This design was run with modified .lib files in place of the original ASAP7 PDK's. Gate delays, capacitances and power were changed (see the excerpt below), so these are not the results of the original ASAP7. The PDK's .lef, .gds and wire RC files are unchanged.

File: src/rtl/mem_model_pkg.sv
// Shared types and helpers for the parametrised memory responder.
// Build option: MEM_MODEL_RAND_LAT_EN selects randomised response latency.
package mem_model_pkg;

    typedef enum logic [1:0] {
        IDLE,
        BUSY,
        RESP
    } mem_state_t;

    typedef enum logic {
        OP_READ,
        OP_WRITE
    } mem_op_t;

    // Right-shifting Galois form of x^16 + x^14 + x^13 + x^11 + 1
    localparam logic [15:0] LFSR_TAPS = 16'hB400;

    function automatic logic [63:0] byte_merge(
        input logic [63:0] old_data,
        input logic [63:0] new_data,
        input logic [7:0]  mask
    );
        logic [63:0] r;
        r = old_data;
        for (int i = 0; i < 8; i++) begin
            if (mask[i]) begin
                r[8*i +: 8] = new_data[8*i +: 8];
            end
        end
        return r;
    endfunction

endpackage

File: src/rtl/mem_model_param_lfsr.sv
// 16-bit Galois LFSR used to randomise response latency.
// Only instantiated when MEM_MODEL_RAND_LAT_EN is defined.
module mem_lfsr16
    import mem_model_pkg::*;
(
    input  logic        clk,
    input  logic        rst,
    input  logic        en,
    output logic [15:0] state
);

    always_ff @(posedge clk or posedge rst) begin
        if (rst) begin
            state <= 16'h0001;
        end else if (en) begin
            state <= {1'b0, state[15:1]} ^ (state[0] ? LFSR_TAPS : 16'h0000);
        end
    end

endmodule

File: src/rtl/mem_model_param.sv
// Parametrised single-port memory responder with configurable latency.
// Build option: MEM_MODEL_RAND_LAT_EN adds LFSR-driven random extra latency.
module mem_model_param
    import mem_model_pkg::*;
#(
    parameter int DATA_WIDTH    = 16,
    parameter int ADDR_WIDTH    = 16,
    parameter int DEPTH_WORDS   = 256,
    parameter int LATENCY       = 3,
    parameter int LAT_RAND_MASK = 3
) (
    input  logic                    clk,
    input  logic                    rst,
    input  logic                    read,
    input  logic                    write,
    input  logic [DATA_WIDTH/8-1:0] wmask,
    input  logic [ADDR_WIDTH-1:0]   address,
    input  logic [DATA_WIDTH-1:0]   wdata,
    output logic                    resp,
    output logic [DATA_WIDTH-1:0]   rdata,
    output logic                    err
);

    localparam int NBYTES = DATA_WIDTH / 8;
    localparam int OFFS   = $clog2(NBYTES);
    localparam int MEM_AW = $clog2(DEPTH_WORDS);
    localparam int CNT_W  = 16;

    mem_state_t            state_q, state_d;
    mem_op_t               op_q, req_op;
    logic [ADDR_WIDTH-1:0] addr_q;
    logic [DATA_WIDTH-1:0] wdata_q;
    logic [NBYTES-1:0]     wmask_q;
    logic [CNT_W-1:0]      cnt_q, cnt_d, load_val, rand_extra;
    logic                  err_seen_q, err_seen_d;
    logic                  accept;
    logic [ADDR_WIDTH-1:0] word_idx;
    logic [MEM_AW-1:0]     mem_idx;
    logic                  in_range;
    logic                  mismatch;

    logic [DATA_WIDTH-1:0] mem [DEPTH_WORDS];

`ifdef MEM_MODEL_RAND_LAT_EN
    logic [15:0] lfsr;

    mem_lfsr16 u_lfsr (
        .clk   (clk),
        .rst   (rst),
        .en    (1'b1),
        .state (lfsr)
    );

    assign rand_extra = lfsr & 16'(LAT_RAND_MASK);
`else
    assign rand_extra = '0;
`endif

    assign load_val = CNT_W'(LATENCY - 1) + rand_extra;
    assign word_idx = addr_q >> OFFS;
    assign mem_idx  = word_idx[MEM_AW-1:0];
    assign in_range = (word_idx >> MEM_AW) == '0;
    assign req_op   = write ? OP_WRITE : OP_READ;

    // Held request must stay a single op at the same address until resp
    assign mismatch = !(read ^ write) || (req_op != op_q) ||
                      (address != addr_q);

    always_comb begin
        state_d    = state_q;
        cnt_d      = cnt_q;
        err_seen_d = err_seen_q;
        accept     = 1'b0;
        resp       = 1'b0;
        err        = 1'b0;
        rdata      = '0;
        unique case (state_q)
            IDLE: begin
                if (read && write) begin
                    err = 1'b1;
                end else if (read || write) begin
                    accept     = 1'b1;
                    cnt_d      = load_val;
                    err_seen_d = 1'b0;
                    state_d    = (load_val == '0) ? RESP : BUSY;
                end
            end
            BUSY: begin
                if (mismatch && !err_seen_q) begin
                    err        = 1'b1;
                    err_seen_d = 1'b1;
                end
                cnt_d = cnt_q - 1'b1;
                if (cnt_q == CNT_W'(1)) begin
                    state_d = RESP;
                end
            end
            RESP: begin
                resp    = 1'b1;
                err     = !in_range;
                state_d = IDLE;
                if (op_q == OP_READ && in_range) begin
                    rdata = mem[mem_idx];
                end
            end
            default: state_d = IDLE;
        endcase
    end

    always_ff @(posedge clk or posedge rst) begin
        if (rst) begin
            state_q    <= IDLE;
            cnt_q      <= '0;
            err_seen_q <= 1'b0;
            op_q       <= OP_READ;
            addr_q     <= '0;
            wdata_q    <= '0;
            wmask_q    <= '0;
        end else begin
            state_q    <= state_d;
            cnt_q      <= cnt_d;
            err_seen_q <= err_seen_d;
            if (accept) begin
                op_q    <= req_op;
                addr_q  <= address;
                wdata_q <= wdata;
                wmask_q <= wmask;
            end
        end
    end

    // Storage has no reset; an aborted write never reaches RESP
    always_ff @(posedge clk) begin
        if (state_q == RESP && op_q == OP_WRITE && in_range) begin
            mem[mem_idx] <= DATA_WIDTH'(byte_merge(64'(mem[mem_idx]),
                                                   64'(wdata_q),
                                                   8'(wmask_q)));
        end
    end

endmodule

File: config.mk
export PLATFORM = asap7
export DESIGN_NAME = mem_model_param
export DESIGN_NICKNAME = d
export VERILOG_FILES = /design/src/rtl/mem_model_pkg.sv /design/src/rtl/mem_model_param_lfsr.sv /design/src/rtl/mem_model_param.sv
export SDC_FILE = /design/constraint.sdc
export NUM_CORES = 2
export LEC_CHECK = 0
export BC_NLDM_LIB_FILES = /design/modified/asap7sc7p5t_AO_RVT_FF_nldm_211120.lib /design/modified/asap7sc7p5t_INVBUF_RVT_FF_nldm_220122.lib /design/modified/asap7sc7p5t_OA_RVT_FF_nldm_211120.lib /design/modified/asap7sc7p5t_SIMPLE_RVT_FF_nldm_211120.lib /design/modified/asap7sc7p5t_SEQ_RVT_FF_nldm_220123.lib
export BUFFER_PORTS_ARGS = -buffer_cell BUFx2_ASAP7_75t_R
export CORE_UTILIZATION = 54
export CORNER = BC
export DETAILED_ROUTE_END_ITERATION = 8
export GPL_TIMING_DRIVEN = 0
export HOLD_SLACK_MARGIN = 6.0
export PLACE_DENSITY = 0.75
export SYNTH_ARGS = -nofsm -noshare
export SYNTH_HDL_FRONTEND = slang
export SYNTH_SLANG_ARGS = --single-unit
File: constraint.sdc
# times in ps, capacitances in fF
create_clock -name clk -period 500 [get_ports clk]
set_clock_uncertainty 20 [all_clocks]
set_input_delay 75 -clock clk [delete_from_list [all_inputs] [get_ports clk]]
set_output_delay 75 -clock clk [all_outputs]
set_load 2 [all_outputs]
File: asap7_excerpts/config.mk
# Some lines of asap7/config.mk
# The design's config.mk overrides what is set with ?=.
export DONT_USE_CELLS          = *x1p*_ASAP7* *xp*_ASAP7*
export DONT_USE_CELLS          += SDF* ICG*
export IO_PLACER_H             ?= M4
export IO_PLACER_V             ?= M5
export MIN_ROUTING_LAYER       ?= M2
export MIN_CLK_ROUTING_LAYER   ?= M4
export MAX_ROUTING_LAYER       ?= M7
File: asap7_excerpts/tech.lef
# Some lines of asap7/lef/asap7_tech_1x_201209.lef
LAYER M1
  TYPE ROUTING ;
  DIRECTION VERTICAL ;
  PITCH 0.036 ;
  WIDTH 0.018 ;
END M1
LAYER M2
  TYPE ROUTING ;
  DIRECTION HORIZONTAL ;
  WIDTH 0.018 ;
  PITCH 0.045 0.036 ;
END M2
LAYER M3
  TYPE ROUTING ;
  DIRECTION VERTICAL ;
  PITCH 0.036 ;
  WIDTH 0.018 ;
END M3
LAYER M4
  TYPE ROUTING ;
  DIRECTION HORIZONTAL ;
  PITCH 0.048 ;
  WIDTH 0.024 ;
END M4
LAYER M5
  TYPE ROUTING ;
  DIRECTION VERTICAL ;
  PITCH 0.048 ;
  WIDTH 0.024 ;
END M5
LAYER M6
  TYPE ROUTING ;
  DIRECTION HORIZONTAL ;
  PITCH 0.064 ;
  WIDTH 0.032 ;
END M6
LAYER M7
  TYPE ROUTING ;
  DIRECTION VERTICAL ;
  PITCH 0.064 ;
  WIDTH 0.032 ;
  TYPE ROUTING ;
  DIRECTION VERTICAL ;
END M7
# Some lines of asap7/lef/asap7sc7p5t_28_R_1x_220121a.lef
SITE asap7sc7p5t
  CLASS CORE ;
  SIZE 0.054 BY 0.270 ;
END asap7sc7p5t
File: asap7_excerpts/setRC.tcl
# Some lines of asap7/setRC.tcl
# Resistance in kohm and capacitance in fF, per um of wire. Final timing uses extracted values instead.
set_layer_rc -layer M2 -resistance 4.62311E-02 -capacitance 1.84542E-01
set_layer_rc -layer M3 -resistance 3.63251E-02 -capacitance 1.53955E-01
set_layer_rc -layer M4 -resistance 2.03083E-02 -capacitance 1.89434E-01
set_layer_rc -layer M5 -resistance 1.93005E-02 -capacitance 1.71593E-01
set_layer_rc -layer M6 -resistance 1.18619E-02 -capacitance 1.76146E-01
set_layer_rc -layer M7 -resistance 1.25311E-02 -capacitance 1.47030E-01
set_wire_rc -signal -resistance 3.23151E-02 -capacitance 1.73323E-01
set_wire_rc -clock -resistance 5.13971E-02 -capacitance 1.44549E-01
File: asap7_excerpts/modified/cells.lib
/* modified .lib: these are not the original PDK's values */
/* Excerpt of the modified library that the flow read. Cells: for some kinds of gate, the type with
   the most instances after synthesis. Some cells of the worst setup path after synthesis are
   included. Delay tables are given for some arcs of that path, cut to the rows and columns near its
   slews and loads. The other tables are samples, cut to their first index points. All files have
   the units and conditions of the first. Other cells, attributes and tables are omitted. */
/* /design/modified/asap7sc7p5t_AO_RVT_FF_nldm_211120.lib (modified) */
library (asap7sc7p5t_AO_RVT_FF_nldm_211120) {
  delay_model : table_lookup;
  capacitive_load_unit (1,ff);
  leakage_power_unit : "1pW";
  time_unit : "1ps";
  voltage_unit : "1V";
  nom_voltage : 0.77;
  lu_table_template (delay_template_7x7_x1) {
    variable_1 : input_net_transition;
    variable_2 : total_output_net_capacitance;
  }
  power_lut_template (power_template_7x7_x1) {
    variable_1 : input_transition_time;
    variable_2 : total_output_net_capacitance;
  }
  cell (AO21x1_ASAP7_75t_R) {
    area : 0.08748;
    leakage_power () {
      value : 100.879;
    }
    pin (Y) {
      direction : output;
      function : "(A1 * A2) + (B)";
      max_capacitance : 46.08;
      timing () {
        related_pin : "A1";
        timing_sense : positive_unate;
        timing_type : combinational;
        cell_rise (delay_template_7x7_x1) {
          index_1 ("5, 10, 20");
          index_2 ("0.72, 1.44");
          values ( \
            "13.2899, 15.7416", \
            "14.2362, 16.6919", \
            "15.803, 18.3036" \
          );
        }
      }
      internal_power () {
        related_pin : "B";
        when : "(!A1 * !A2)";
        rise_power (power_template_7x7_x1) {
          index_1 ("5, 10");
          index_2 ("0.72, 1.44");
          values ( \
            "0.14823, 0.155203", \
            "0.141113, 0.146851" \
          );
        }
      }
    }
    pin (A1) {
      direction : input;
      capacitance : 0.675809;
      rise_capacitance : 0.675809;
      fall_capacitance : 0.666641;
    }
    pin (A2) {
      direction : input;
      capacitance : 0.691249;
      rise_capacitance : 0.691249;
      fall_capacitance : 0.691061;
    }
    pin (B) {
      direction : input;
      capacitance : 0.691565;
      rise_capacitance : 0.683232;
      fall_capacitance : 0.691565;
    }
  }
}
/* /design/modified/asap7sc7p5t_INVBUF_RVT_FF_nldm_220122.lib (modified) */
library (asap7sc7p5t_INVBUF_RVT_FF_nldm_211120) {
  lu_table_template (delay_template_7x7_x1) {
    variable_1 : input_net_transition;
    variable_2 : total_output_net_capacitance;
  }
  cell (BUFx2_ASAP7_75t_R) {
    area : 0.0729;
    leakage_power () {
      value : 78.2807;
    }
    pin (Y) {
      direction : output;
      function : "A";
      max_capacitance : 92.16;
      timing () {
        related_pin : "A";
        timing_sense : positive_unate;
        timing_type : combinational;
        cell_fall (delay_template_7x7_x1) {
          index_1 ("10, 20, 40");
          index_2 ("1.44, 2.88, 5.76, 11.52");
          values ( \
            "13.3794, 15.3481, 18.7179, 24.8944", \
            "16.1612, 18.1377, 21.5098, 27.6487", \
            "20.3927, 22.4843, 25.9714, 32.191" \
          );
        }
      }
    }
    pin (A) {
      direction : input;
      capacitance : 0.577042;
      rise_capacitance : 0.577042;
      fall_capacitance : 0.576706;
    }
  }
  cell (INVx1_ASAP7_75t_R) {
    area : 0.04374;
    leakage_power () {
      value : 34.247;
    }
    pin (Y) {
      direction : output;
      function : "!A";
      max_capacitance : 46.08;
      timing () {
        related_pin : "A";
        timing_sense : negative_unate;
        timing_type : combinational;
        cell_fall (delay_template_7x7_x1) {
          index_1 ("20, 40");
          index_2 ("2.88, 5.76");
          values ( \
            "13.7845, 20.3992", \
            "17.9465, 26.1599" \
          );
        }
      }
    }
    pin (A) {
      direction : input;
      capacitance : 0.683716;
      rise_capacitance : 0.683678;
      fall_capacitance : 0.683716;
    }
  }
}
/* /design/modified/asap7sc7p5t_OA_RVT_FF_nldm_211120.lib (modified) */
library (asap7sc7p5t_OA_RVT_FF_nldm_211120) {
  lu_table_template (delay_template_7x7_x1) {
    variable_1 : input_net_transition;
    variable_2 : total_output_net_capacitance;
  }
  cell (OA211x2_ASAP7_75t_R) {
    area : 0.11664;
    leakage_power () {
      value : 187.878;
    }
    pin (Y) {
      direction : output;
      function : "(A1 * B * C) + (A2 * B * C)";
      max_capacitance : 92.16;
    }
    pin (A1) {
      direction : input;
      capacitance : 0.459991;
      rise_capacitance : 0.456143;
      fall_capacitance : 0.459991;
    }
    pin (A2) {
      direction : input;
      capacitance : 0.484856;
      rise_capacitance : 0.484557;
      fall_capacitance : 0.484856;
    }
    pin (B) {
      direction : input;
      capacitance : 0.371464;
      rise_capacitance : 0.371464;
      fall_capacitance : 0.365747;
    }
    pin (C) {
      direction : input;
      capacitance : 0.380172;
      rise_capacitance : 0.380172;
      fall_capacitance : 0.373271;
    }
  }
  cell (OA21x2_ASAP7_75t_R) {
    area : 0.10206;
    pin (Y) {
      direction : output;
      function : "(A1 * B) + (A2 * B)";
      max_capacitance : 92.16;
      timing () {
        related_pin : "A2";
        timing_sense : positive_unate;
        timing_type : combinational;
        cell_fall (delay_template_7x7_x1) {
          index_1 ("5, 10, 20, 40");
          index_2 ("1.44, 2.88");
          values ( \
            "18.2421, 20.9259", \
            "19.7509, 22.3797", \
            "22.9908, 25.6323", \
            "28.0566, 30.8081" \
          );
        }
      }
    }
    pin (A1) {
      direction : input;
      capacitance : 0.525603;
      rise_capacitance : 0.518602;
      fall_capacitance : 0.525603;
    }
    pin (A2) {
      direction : input;
      capacitance : 0.551216;
      rise_capacitance : 0.551216;
      fall_capacitance : 0.551158;
    }
    pin (B) {
      direction : input;
      capacitance : 0.540873;
      rise_capacitance : 0.540873;
      fall_capacitance : 0.534864;
    }
  }
  cell (OA31x2_ASAP7_75t_R) {
    area : 0.2187;
    pin (Y) {
      direction : output;
      function : "(A1 * B1) + (A2 * B1) + (A3 * B1)";
      max_capacitance : 92.16;
      timing () {
        related_pin : "A3";
        timing_sense : positive_unate;
        timing_type : combinational;
        cell_fall (delay_template_7x7_x1) {
          index_1 ("5, 10, 20");
          index_2 ("1.44, 2.88, 5.76");
          values ( \
            "17.9122, 20.6429, 25.1554", \
            "19.264, 21.9896, 26.5128", \
            "22.2283, 24.9434, 29.4331" \
          );
        }
      }
    }
    pin (A1) {
      direction : input;
      capacitance : 0.83033;
      rise_capacitance : 0.814921;
      fall_capacitance : 0.83033;
    }
    pin (A2) {
      direction : input;
      capacitance : 0.833991;
      rise_capacitance : 0.820466;
      fall_capacitance : 0.833991;
    }
    pin (A3) {
      direction : input;
      capacitance : 0.984886;
      rise_capacitance : 0.984886;
      fall_capacitance : 0.983535;
    }
    pin (B1) {
      direction : input;
      capacitance : 0.472739;
      rise_capacitance : 0.472739;
      fall_capacitance : 0.466344;
    }
  }
}
/* /design/modified/asap7sc7p5t_SIMPLE_RVT_FF_nldm_211120.lib (modified) */
library (asap7sc7p5t_SIMPLE_RVT_FF_nldm_250407) {
  lu_table_template (delay_template_7x7) {
    variable_1 : input_net_transition;
    variable_2 : total_output_net_capacitance;
  }
  power_lut_template (power_template_7x7) {
    variable_1 : input_transition_time;
    variable_2 : total_output_net_capacitance;
  }
  cell (AND3x1_ASAP7_75t_R) {
    area : 0.08748;
    cell_leakage_power : 78.0236;
    leakage_power () {
      value : 78.0236;
    }
    pin (Y) {
      direction : output;
      function : "(A * B * C)";
      max_capacitance : 46.08;
    }
    pin (A) {
      direction : input;
      capacitance : 0.757854;
      rise_capacitance : 0.75681;
      fall_capacitance : 0.757854;
    }
    pin (B) {
      direction : input;
      capacitance : 0.710439;
      rise_capacitance : 0.710439;
      fall_capacitance : 0.69748;
    }
    pin (C) {
      direction : input;
      capacitance : 0.748684;
      rise_capacitance : 0.748684;
      fall_capacitance : 0.734834;
    }
  }
  cell (AND5x1_ASAP7_75t_R) {
    area : 0.11664;
    pin (Y) {
      direction : output;
      function : "(A * B * C * D * E)";
      max_capacitance : 368.64;
      timing () {
        related_pin : "E";
        timing_sense : positive_unate;
        timing_type : combinational;
        cell_fall (delay_template_7x7) {
          index_1 ("10, 20");
          index_2 ("5.76, 11.52, 23.04");
          values ( \
            "32.2107, 46.3827, 74.4228", \
            "35.7835, 49.9414, 78.0061" \
          );
        }
      }
    }
    pin (A) {
      direction : input;
      capacitance : 0.656306;
      rise_capacitance : 0.65414;
      fall_capacitance : 0.656306;
    }
    pin (B) {
      direction : input;
      capacitance : 0.604405;
      rise_capacitance : 0.604405;
      fall_capacitance : 0.592653;
    }
    pin (C) {
      direction : input;
      capacitance : 0.602766;
      rise_capacitance : 0.602766;
      fall_capacitance : 0.589967;
    }
    pin (D) {
      direction : input;
      capacitance : 0.602393;
      rise_capacitance : 0.602393;
      fall_capacitance : 0.588891;
    }
    pin (E) {
      direction : input;
      capacitance : 0.65007;
      rise_capacitance : 0.65007;
      fall_capacitance : 0.635561;
    }
  }
  cell (NAND2x1_ASAP7_75t_R) {
    area : 0.08748;
    cell_leakage_power : 103.692;
    leakage_power () {
      value : 103.692;
    }
    pin (Y) {
      direction : output;
      function : "(!A) + (!B)";
      max_capacitance : 46.08;
      timing () {
        related_pin : "A";
        timing_sense : negative_unate;
        timing_type : combinational;
        cell_rise (delay_template_7x7) {
          index_1 ("5, 10");
          index_2 ("0.72, 1.44");
          values ( \
            "9.22838, 11.6111", \
            "11.1788, 13.5758" \
          );
        }
      }
    }
    pin (A) {
      direction : input;
      capacitance : 1.10056;
      rise_capacitance : 1.10056;
      fall_capacitance : 1.06622;
    }
    pin (B) {
      direction : input;
      capacitance : 1.10216;
      rise_capacitance : 1.10052;
      fall_capacitance : 1.10216;
    }
  }
  cell (NOR2x1_ASAP7_75t_R) {
    area : 0.08748;
    cell_leakage_power : 48.6253;
    leakage_power () {
      value : 48.6253;
    }
    pin (Y) {
      direction : output;
      function : "(!A * !B)";
      max_capacitance : 46.08;
      timing () {
        related_pin : "A";
        timing_sense : negative_unate;
        timing_type : combinational;
        cell_rise (delay_template_7x7) {
          index_1 ("5, 10, 20");
          index_2 ("0.72, 1.44, 2.88");
          values ( \
            "4.8051, 6.14292, 8.75952", \
            "5.6682, 7.04872, 9.67841", \
            "6.78015, 8.42611, 11.3481" \
          );
        }
      }
      internal_power () {
        related_pin : "B";
        rise_power (power_template_7x7) {
          index_1 ("5, 10");
          index_2 ("0.72, 1.44");
          values ( \
            "0.86251, 0.882443", \
            "0.840348, 0.856879" \
          );
        }
      }
    }
    pin (A) {
      direction : input;
      capacitance : 1.10033;
      rise_capacitance : 1.06328;
      fall_capacitance : 1.10033;
    }
    pin (B) {
      direction : input;
      capacitance : 1.11523;
      rise_capacitance : 1.11523;
      fall_capacitance : 1.11325;
    }
  }
  cell (OR2x2_ASAP7_75t_R) {
    area : 0.08748;
    cell_leakage_power : 103.595;
    leakage_power () {
      value : 103.595;
    }
    pin (Y) {
      direction : output;
      function : "(A) + (B)";
      max_capacitance : 92.16;
      timing () {
        related_pin : "A";
        timing_sense : positive_unate;
        timing_type : combinational;
        cell_rise (delay_template_7x7) {
          index_1 ("5, 10");
          index_2 ("1.44, 2.88");
          values ( \
            "10.7128, 12.4793", \
            "11.8833, 13.6452" \
          );
        }
      }
    }
    pin (A) {
      direction : input;
      capacitance : 0.631531;
      rise_capacitance : 0.617662;
      fall_capacitance : 0.631531;
    }
    pin (B) {
      direction : input;
      capacitance : 0.629246;
      rise_capacitance : 0.629246;
      fall_capacitance : 0.628618;
    }
  }
  cell (TIEHIx1_ASAP7_75t_R) {
    area : 0.04374;
    cell_leakage_power : 0.916737;
    leakage_power () {
      value : 0.916737;
    }
    pin (H) {
      direction : output;
      function : "1";
    }
  }
  cell (XNOR2x2_ASAP7_75t_R) {
    area : 0.16038;
    cell_leakage_power : 151.278;
    leakage_power () {
      value : 151.278;
    }
    pin (Y) {
      direction : output;
      function : "(A * B) + (!A * !B)";
      max_capacitance : 92.16;
      timing () {
        related_pin : "A";
        timing_sense : non_unate;
        timing_type : combinational;
        cell_rise (delay_template_7x7) {
          index_1 ("5, 10");
          index_2 ("1.44, 2.88, 5.76");
          values ( \
            "17.625, 19.5523, 23.0125", \
            "18.6071, 20.539, 23.9957" \
          );
        }
      }
    }
    pin (A) {
      direction : input;
      capacitance : 1.0606;
      rise_capacitance : 1.05431;
      fall_capacitance : 1.0606;
    }
    pin (B) {
      direction : input;
      capacitance : 0.994053;
      rise_capacitance : 0.994053;
      fall_capacitance : 0.899853;
    }
  }
}
/* /design/modified/asap7sc7p5t_SEQ_RVT_FF_nldm_220123.lib (modified) */
library (asap7sc7p5t_SEQ_RVT_FF_nldm_220123) {
  lu_table_template (delay_template_7x7) {
    variable_1 : input_net_transition;
    variable_2 : total_output_net_capacitance;
  }
  power_lut_template (passive_power_template_7x1) {
    variable_1 : input_transition_time;
  }
  cell (DFFASRHQNx1_ASAP7_75t_R) {
    area : 0.37908;
    pin (QN) {
      direction : output;
      function : "IQN";
      max_capacitance : 46.08;
      timing () {
        related_pin : "CLK";
        timing_sense : non_unate;
        timing_type : rising_edge;
        cell_rise (delay_template_7x7) {
          index_1 ("5, 10");
          index_2 ("1.44, 2.88, 5.76");
          values ( \
            "40.8806, 46.7685, 56.5432", \
            "42.421, 48.3117, 58.0845" \
          );
        }
      }
    }
    pin (CLK) {
      direction : input;
      capacitance : 0.442774;
      rise_capacitance : 0.442774;
      fall_capacitance : 0.442603;
    }
    pin (D) {
      direction : input;
      capacitance : 0.548618;
      rise_capacitance : 0.548618;
      fall_capacitance : 0.54605;
    }
    pin (RESETN) {
      direction : input;
      capacitance : 0.70656;
      rise_capacitance : 0.70656;
      fall_capacitance : 0.704267;
    }
    pin (SETN) {
      direction : input;
      capacitance : 1.02472;
      rise_capacitance : 1.02266;
      fall_capacitance : 1.02472;
    }
    ff (IQN,IQNN) {
      clear : "!SETN";
      clocked_on : "CLK";
      next_state : "!D";
      preset : "!RESETN";
    }
  }
  cell (DFFHQNx1_ASAP7_75t_R) {
    area : 0.2916;
    leakage_power () {
      value : 227.554;
    }
    pin (QN) {
      direction : output;
      function : "IQN";
      max_capacitance : 46.08;
    }
    pin (CLK) {
      direction : input;
      capacitance : 0.459369;
      rise_capacitance : 0.455355;
      fall_capacitance : 0.459369;
      internal_power () {
        when : "(!D * !QN)";
        fall_power (passive_power_template_7x1) {
          index_1 ("5, 10");
          values ( \
            "0.795632, 0.78921" \
          );
        }
      }
    }
    pin (D) {
      direction : input;
      capacitance : 0.546788;
      rise_capacitance : 0.546788;
      fall_capacitance : 0.544945;
    }
    ff (IQN,IQNN) {
      clocked_on : "CLK";
      next_state : "!D";
    }
  }
}
Results with the modified .lib:
* Yosys cells after proc, flatten, opt, wreduce, memory -nomap -nowiden
Memory sizes are Yosys's and may differ from the RTL's. Index checks and enable logic that the tools add are counted.
Cells by class: add/subtract/negate cells 1, eq/ne operators 9, muxes and demuxes 27, bitwise operators 2, reduce and logical (&&, ||, !) cells 17
Operators with widths (count):
- $mux W16 | 4
- $mux W8 | 4
- $pmux W16 S2 | 1
- $eq A16 B1 Y1 const B | 1
- $logic_not A16 Y1 | 1
- $ne A16 B16 Y1 | 1
- $sub A16 B1 Y16 const B | 1
- $mux W1 | 12
- $ne A2 B2 Y1 const B | 4
- $mux W2 | 3
- $reduce_and A3 Y1 | 2
- $logic_and A1 B1 Y1 | 5
- $pmux W2 S2 | 1
- $reduce_and A4 Y1 | 1
- $logic_not A1 Y1 | 3
- $logic_or A1 B1 Y1 | 3
- $pmux W1 S3 | 1
- $eq A2 B1 Y1 const B | 1
- $eq A2 B2 Y1 const B | 1
- $logic_not A2 Y1 | 1
- $pmux W1 S2 | 1
- $reduce_bool A2 Y1 | 1
- $ne A1 B1 Y1 | 1
- $not A1 Y1 | 1
- $xor A1 B1 Y1 | 1
Storage, ports and cells: register bits after elaboration 54, RAM bits 4096, input bits 38, output and inout port bits 18, logic and storage cells 64, memories 1
Memory list:
- mem | depth 256, width 16, read ports 1, clocked after Yosys merged registers in 0, wr ports 1, line mem_model_param.sv:42 | logic [DATA_WIDTH-1:0] mem [DEPTH_WORDS];

* Logic depth before layout (Yosys ltp)
depth in word-level cells 7, depth in mapped cells 15, gate-level depth less buffers 8

* Worst setup path before layout
OpenSTA, ideal clock, no wires.
kind flip-flop to output port, from register addr_q[1], to output rdata[11], arrival time 252.6 ps, data required time 405.0 ps, setup slack 152.4 ps, cell stages (with the launch flop) 10, buffers on the path 3, path through DFFASRHQNx1 -> INVx1 -> BUFx2 -> BUFx2 -> BUFx2 -> OA211x2 -> OA33x2 -> AND5x1 -> OA31x2 -> OA21x2
Between the ends: cells in the longest elaborated chain, start to end 3
RTL lines:
- start, declared | line mem_model_param.sv:31 | logic [ADDR_WIDTH-1:0] addr_q;
- start signal, assigned | line mem_model_param.sv:125 | addr_q <= address;
- $mem_v2 Z256 W16
- $mux W16 | line mem_model_param.sv:102 | if (op_q == OP_READ && in_range) begin
- $mux W16 | line mem_model_param.sv:77 | unique case (state_q)
- end, declared | line mem_model_param.sv:20 | output logic [DATA_WIDTH-1:0] rdata,
Every way passes these cells.

* Worst setup path after layout
from register addr_q[2], to output rdata[9]
The elaborated chain is that of the path after synthesis.

* Cells and area after synthesis, for the excerpt's cell types
Instances and area:
- NOR2x1 | count 4103, area of all instances 358.930 µm²
- DFFHQNx1 | count 4096, area of all instances 1194.394 µm²
- AO21x1 | count 3243, area of all instances 283.698 µm²
- NAND2x1 | count 1923, area of all instances 168.224 µm²
- INVx1 | count 1712, area of all instances 74.883 µm²
- OA211x2 | count 1680, area of all instances 195.955 µm²
- BUFx2 | count 1466, area of all instances 106.871 µm²
- OR2x2 | count 276, area of all instances 24.144 µm²
- AND3x1 | count 233, area of all instances 20.383 µm²
- OA21x2 | count 86, area of all instances 8.777 µm²
- AND5x1 | count 82, area of all instances 9.564 µm²
- DFFASRHQNx1 | count 54, area of all instances 20.470 µm²
- OA31x2 | count 48, area of all instances 10.498 µm²
- XNOR2x2 | count 10, area of all instances 1.604 µm²
- TIEHIx1 | count 1, area of all instances 0.044 µm²
- other types (24) | count 2679, area of all instances 327.365 µm²
- all cells | count 21692, area of all instances 2805.804 µm²

* Cell delays on the worst setup path before layout
OpenSTA, ideal clock, no wires.
Launch: kind flip-flop to output port, clock arrival at the launching flip-flop 0.0 ps
Arcs:
- DFFASRHQNx1 | arc CLK->QN, edges rise->rise, input slew 0.0 ps, output load 4.15 fF, arc delay 49.5 ps
- INVx1 | arc A->Y, edges rise->fall, input slew 35.0 ps, output load 5.26 fF, arc delay 23.4 ps
- BUFx2 | arc A->Y, edges fall->fall, input slew 30.8 ps, output load 5.77 fF, arc delay 23.9 ps
- BUFx2 | arc A->Y, edges fall->fall, input slew 15.9 ps, output load 4.34 fF, arc delay 18.7 ps
- BUFx2 | arc A->Y, edges fall->fall, input slew 12.5 ps, output load 3.73 fF, arc delay 17.0 ps
- OA211x2 | arc C->Y, edges fall->fall, input slew 11.1 ps, output load 0.52 fF, arc delay 29.3 ps
- OA33x2 | arc A3->Y, edges fall->fall, input slew 9.6 ps, output load 0.64 fF, arc delay 29.9 ps
- AND5x1 | arc E->Y, edges fall->fall, input slew 10.7 ps, output load 0.98 fF, arc delay 20.7 ps
- OA31x2 | arc A3->Y, edges fall->fall, input slew 8.6 ps, output load 1.53 fF, arc delay 19.1 ps
- OA21x2 | arc A2->Y, edges fall->fall, input slew 10.7 ps, output load 2.00 fF, arc delay 21.0 ps
At the end point: arrival time 252.6 ps, data required time 405.0 ps, setup slack 152.4 ps

Results with the modified .lib:
==> results.ini <==
[outcome]
outcome = finished with violations
violations = negative setup slack

[timing]
clock.fmax_mhz = 1710
relSlewSlack_pct = 49.50
period_share_pct = 117.0
finalMaxSlewViolations = 0
hold_viol_final = 0
holdWs_ps = 21.89
worst_pin_slew_ps = 161.6
min_period_ps = 584.8
tns_ps = -7791
fin_ws_ps = -84.81
setup_viol = 985
grt_setup_unrepaired = true

[yosys]
synth_compound_area_share_pct = 25.48
seq_area_frac_synth_pct = 43.30
synth-simple-area-share_pct = 21.43
avgSynthCellArea_um2 = 0.1293
synth.distinct_cells = 39
syn_inst = 21692
synth_seq_cells = 4150
synthArstFlopShare_pct = 1.301
synth-xor-area-share_pct = 0.06288
synth_top_area_share_pct = 42.57
synth_area_leaders = DFFHQNx1 (43%), NOR2x1 (13%), AO21x1 (10%)
synth_fa_ha_area_share_pct = 0
netlist_area_um2 = 2806
synth_warnings = 1
synth_comb_area_leader = compound AO/OA/AOI/OAI gates
synth_ff_type = DFFHQNx1
yosysTopAreaCell = DFFHQNx1

[clocking]
path_clk_slew_ps = 14
worstSkewPairLatency_ps = 111
h-tree-depth = 4
cts_tree = done
clk_path_buf_depth = 4
clock-root-buffer = BUFx16f
cts_buffers = 203
clkSinkCount = 4150

[cells_and_area]
final_cells = 23318
fin_area_um2 = 3007
areaGrowthSynthToFinish_pct = 7.186
antenna_cells = 0
fillers = 25937
multi_input_area_um2 = 1334
regArea_um2 = 1215
final_layout_size_suffix_gt1_share_pct = 30.33
layout.nets = 22391

[floorplan]
die_area_um2 = 5488
ios = 56
die_w_um = 74.08
std_cell_rows = 266
coreArea_um2 = 5174
initial_utilization_pct = 54.23
die_h_um = 74.08

[pwr]
power_density_nw_per_um2 = 18120
cellLeakagePower_nw = 2552
switching_power_mw = 23.24
max-vdd-ir-drop_mv = 16.96
clock_power_share_pct = 20.9
comb_power_share_pct = 53.8
seqPwrFrac_pct = 25.3
internal_power_mw = 31.25
swShare_pct = 42.65

[grt]
grt_max_degree = 29
grt_usage_pct = 21.58
gr-total-overflow = 0
grt_pass1_wl_um = 134400
grt_pass1_vias = 173662

[detailed_routing]
wl_m3_um = 45630
drc_errors = 0
wl_m2_um = 28540
drt_iter0_markers = 6705
vias_per_cell = 9.369
ant_nets = 0
dr_total_vias = 218469
totalWireLength_um = 103800
post_drt_wl_per_cell_um = 4.452
drtPass1Iterations = 6
wl_m4_um = 21760

[flow_run]
drv_cap = 0

[placement]
io_buffers = 55
placed_cells_incl_taps = 22602
place_congestion = 0.7623
placedInstanceArea_um2 = 2836
dpl.hpwl_um = 78490

[critical_path]
crit_path_end_kind = primary output
cp.arrival_ps = 490
cp.required_ps = 405
criticalPathCategory = flip-flop to primary output
cp-start-kind = flip-flop
crit_fanout = 10

[min_path]
hp-class = input port to flip-flop

registers in the layout, summed over array words and instances, names as in the netlist:
signal,count
addr_q,16
cnt_q,16
err_seen_q,1
mem,4096
op_q,1
state_q,2
wdata_q,16
wmask_q,2
synth_stat cells (86+ instances only):
master and number:
AND2x2 88, AND3x1 233, AO21x1 3243, AO21x2 1039
BUFx2 1466, BUFx4f 174, BUFx6f 329, DFFHQNx1 4096
INVx1 1712, NAND2x1 1923, NOR2x1 4103, OA211x2 1680
OA21x2 86, OA33x2 384, OAI21x1 273, OR2x2 276
cell type report:
cell class                 count  area share [%]
clock inverter                57          0.2424
buffer                      2091           6.846
clock buffer                 313           3.623
tap                          800          0.7757
inverter                    1713           2.493
sequential                  4150           40.40
multi-input combinational  13735           44.37
tie                           54         0.07854
timing repair buffer         405           1.174
cells in the final DEF (no fill, tap or decap), types with 54 or more instances in the layout:
master	synthesis	routed
AO222x2	80	80
TIEHIx1	1	54
DFFASRHQNx1	54	54
NAND2x1	1923	1868
OAI21x1	273	273
OR3x1	65	64
NAND2x2	0	55
INVx1	1712	1711
OA211x2	1680	1680
NOR2x1	4103	4103
BUFx4f	174	191
OA21x2	86	86
BUFx2	1466	1665
BUFx12f	68	113
BUFx6f	329	358
AO21x2	1039	1108
AND2x2	88	88
OA33x2	384	384
AND3x1	233	218
OR2x2	276	276
BUFx3	56	193
DFFHQNx1	4096	4096
BUFx24	0	200
AO21x1	3243	3174
AND5x2	0	64
logic make-up after synthesis:
kind of cell	count (synthesis)
simple gates	6834
other cells	1
flops	4150
compound gates	6890
xor+xnor	11
buf+inv	3806
timing repair:
item / in CTS / in global routing
endpoints found under the setup margin: 4113 / 333
hold endpoints to repair: 77 / 0
pin swaps: 60 / 130
gates resized for setup: 303 / 229
cloned: 3 / 4
setup buffers: 45 / 68
hold buffers: 228 / 0
worst max-delay path, cell delays in order (launching register included):
cell and delay, ps:
DFFASRHQNx1 43, BUFx6f 17, BUFx12f 16, BUFx12f 15
BUFx12f 20, BUFx12f 11, NAND2x2 30, OA211x2 26
OA33x2 22, AND5x2 38, OA31x2 27, OA21x2 27
BUFx3 17
power by group through the flow:
stage	clock network, mW	registers (mW)	logic, mW
floorplan	0	14.3	17.9
global placement	0	14.3	26.6
detailed placement	0	14.3	26.6
CTS	11.3	13.8	27.3
global route	11.6	13.8	28.7
finish	11.4	13.8	29.3
final timing paths:
| path | start | to | cells past startpoint | slack (ps) |
|---|---|---|---|---|
| hold reg to reg | cnt_q[0] | cnt_q[0] | 1 | 25 |
| setup reg to reg | addr_q[2] | mem[18][9] | 15 | -22 |
| max in group asynchronous | rst | wdata_q[6] | 12 | 329 |
| setup / recovery | addr_q[2] | rdata[9] | 12 | -85 |
| min in group asynchronous | rst | cnt_q[8] | 10 | 39 |
| hold / removal | wmask[1] | wmask_q[1] | 7 | 22 |
metrics by stage:
stage | setup slack (ps) | util [%] | total power, mW
3_3_place_gp | -76.45 | 54.81 | 40.85
4_1_cts | -88.16 | 57.74 | 52.33
3_5_place_dp | -82.02 | 54.82 | 40.85
2_1_floorplan | 152.4 | - | 32.16
5_1_grt | -82.88 | 58.13 | 54.05
6_report | -84.81 | 58.13 | 54.50
metal layers:
| metal | vias up | GRT usage (%) | part of all wire, % |
|---|---|---|---|
| M1 | 73534 | - | - |
| M2 | 118028 | 43.05 | 27 |
| M5 | 423 | 8.995 | 6.8 |
| M7 | - | 0.03601 | 0.027 |
| M4 | 3348 | 14.41 | 21 |
| M3 | 23124 | 40.37 | 44 |
| M6 | 12 | 0.2838 | 0.75 |
(Power assumes the default switching activity.)
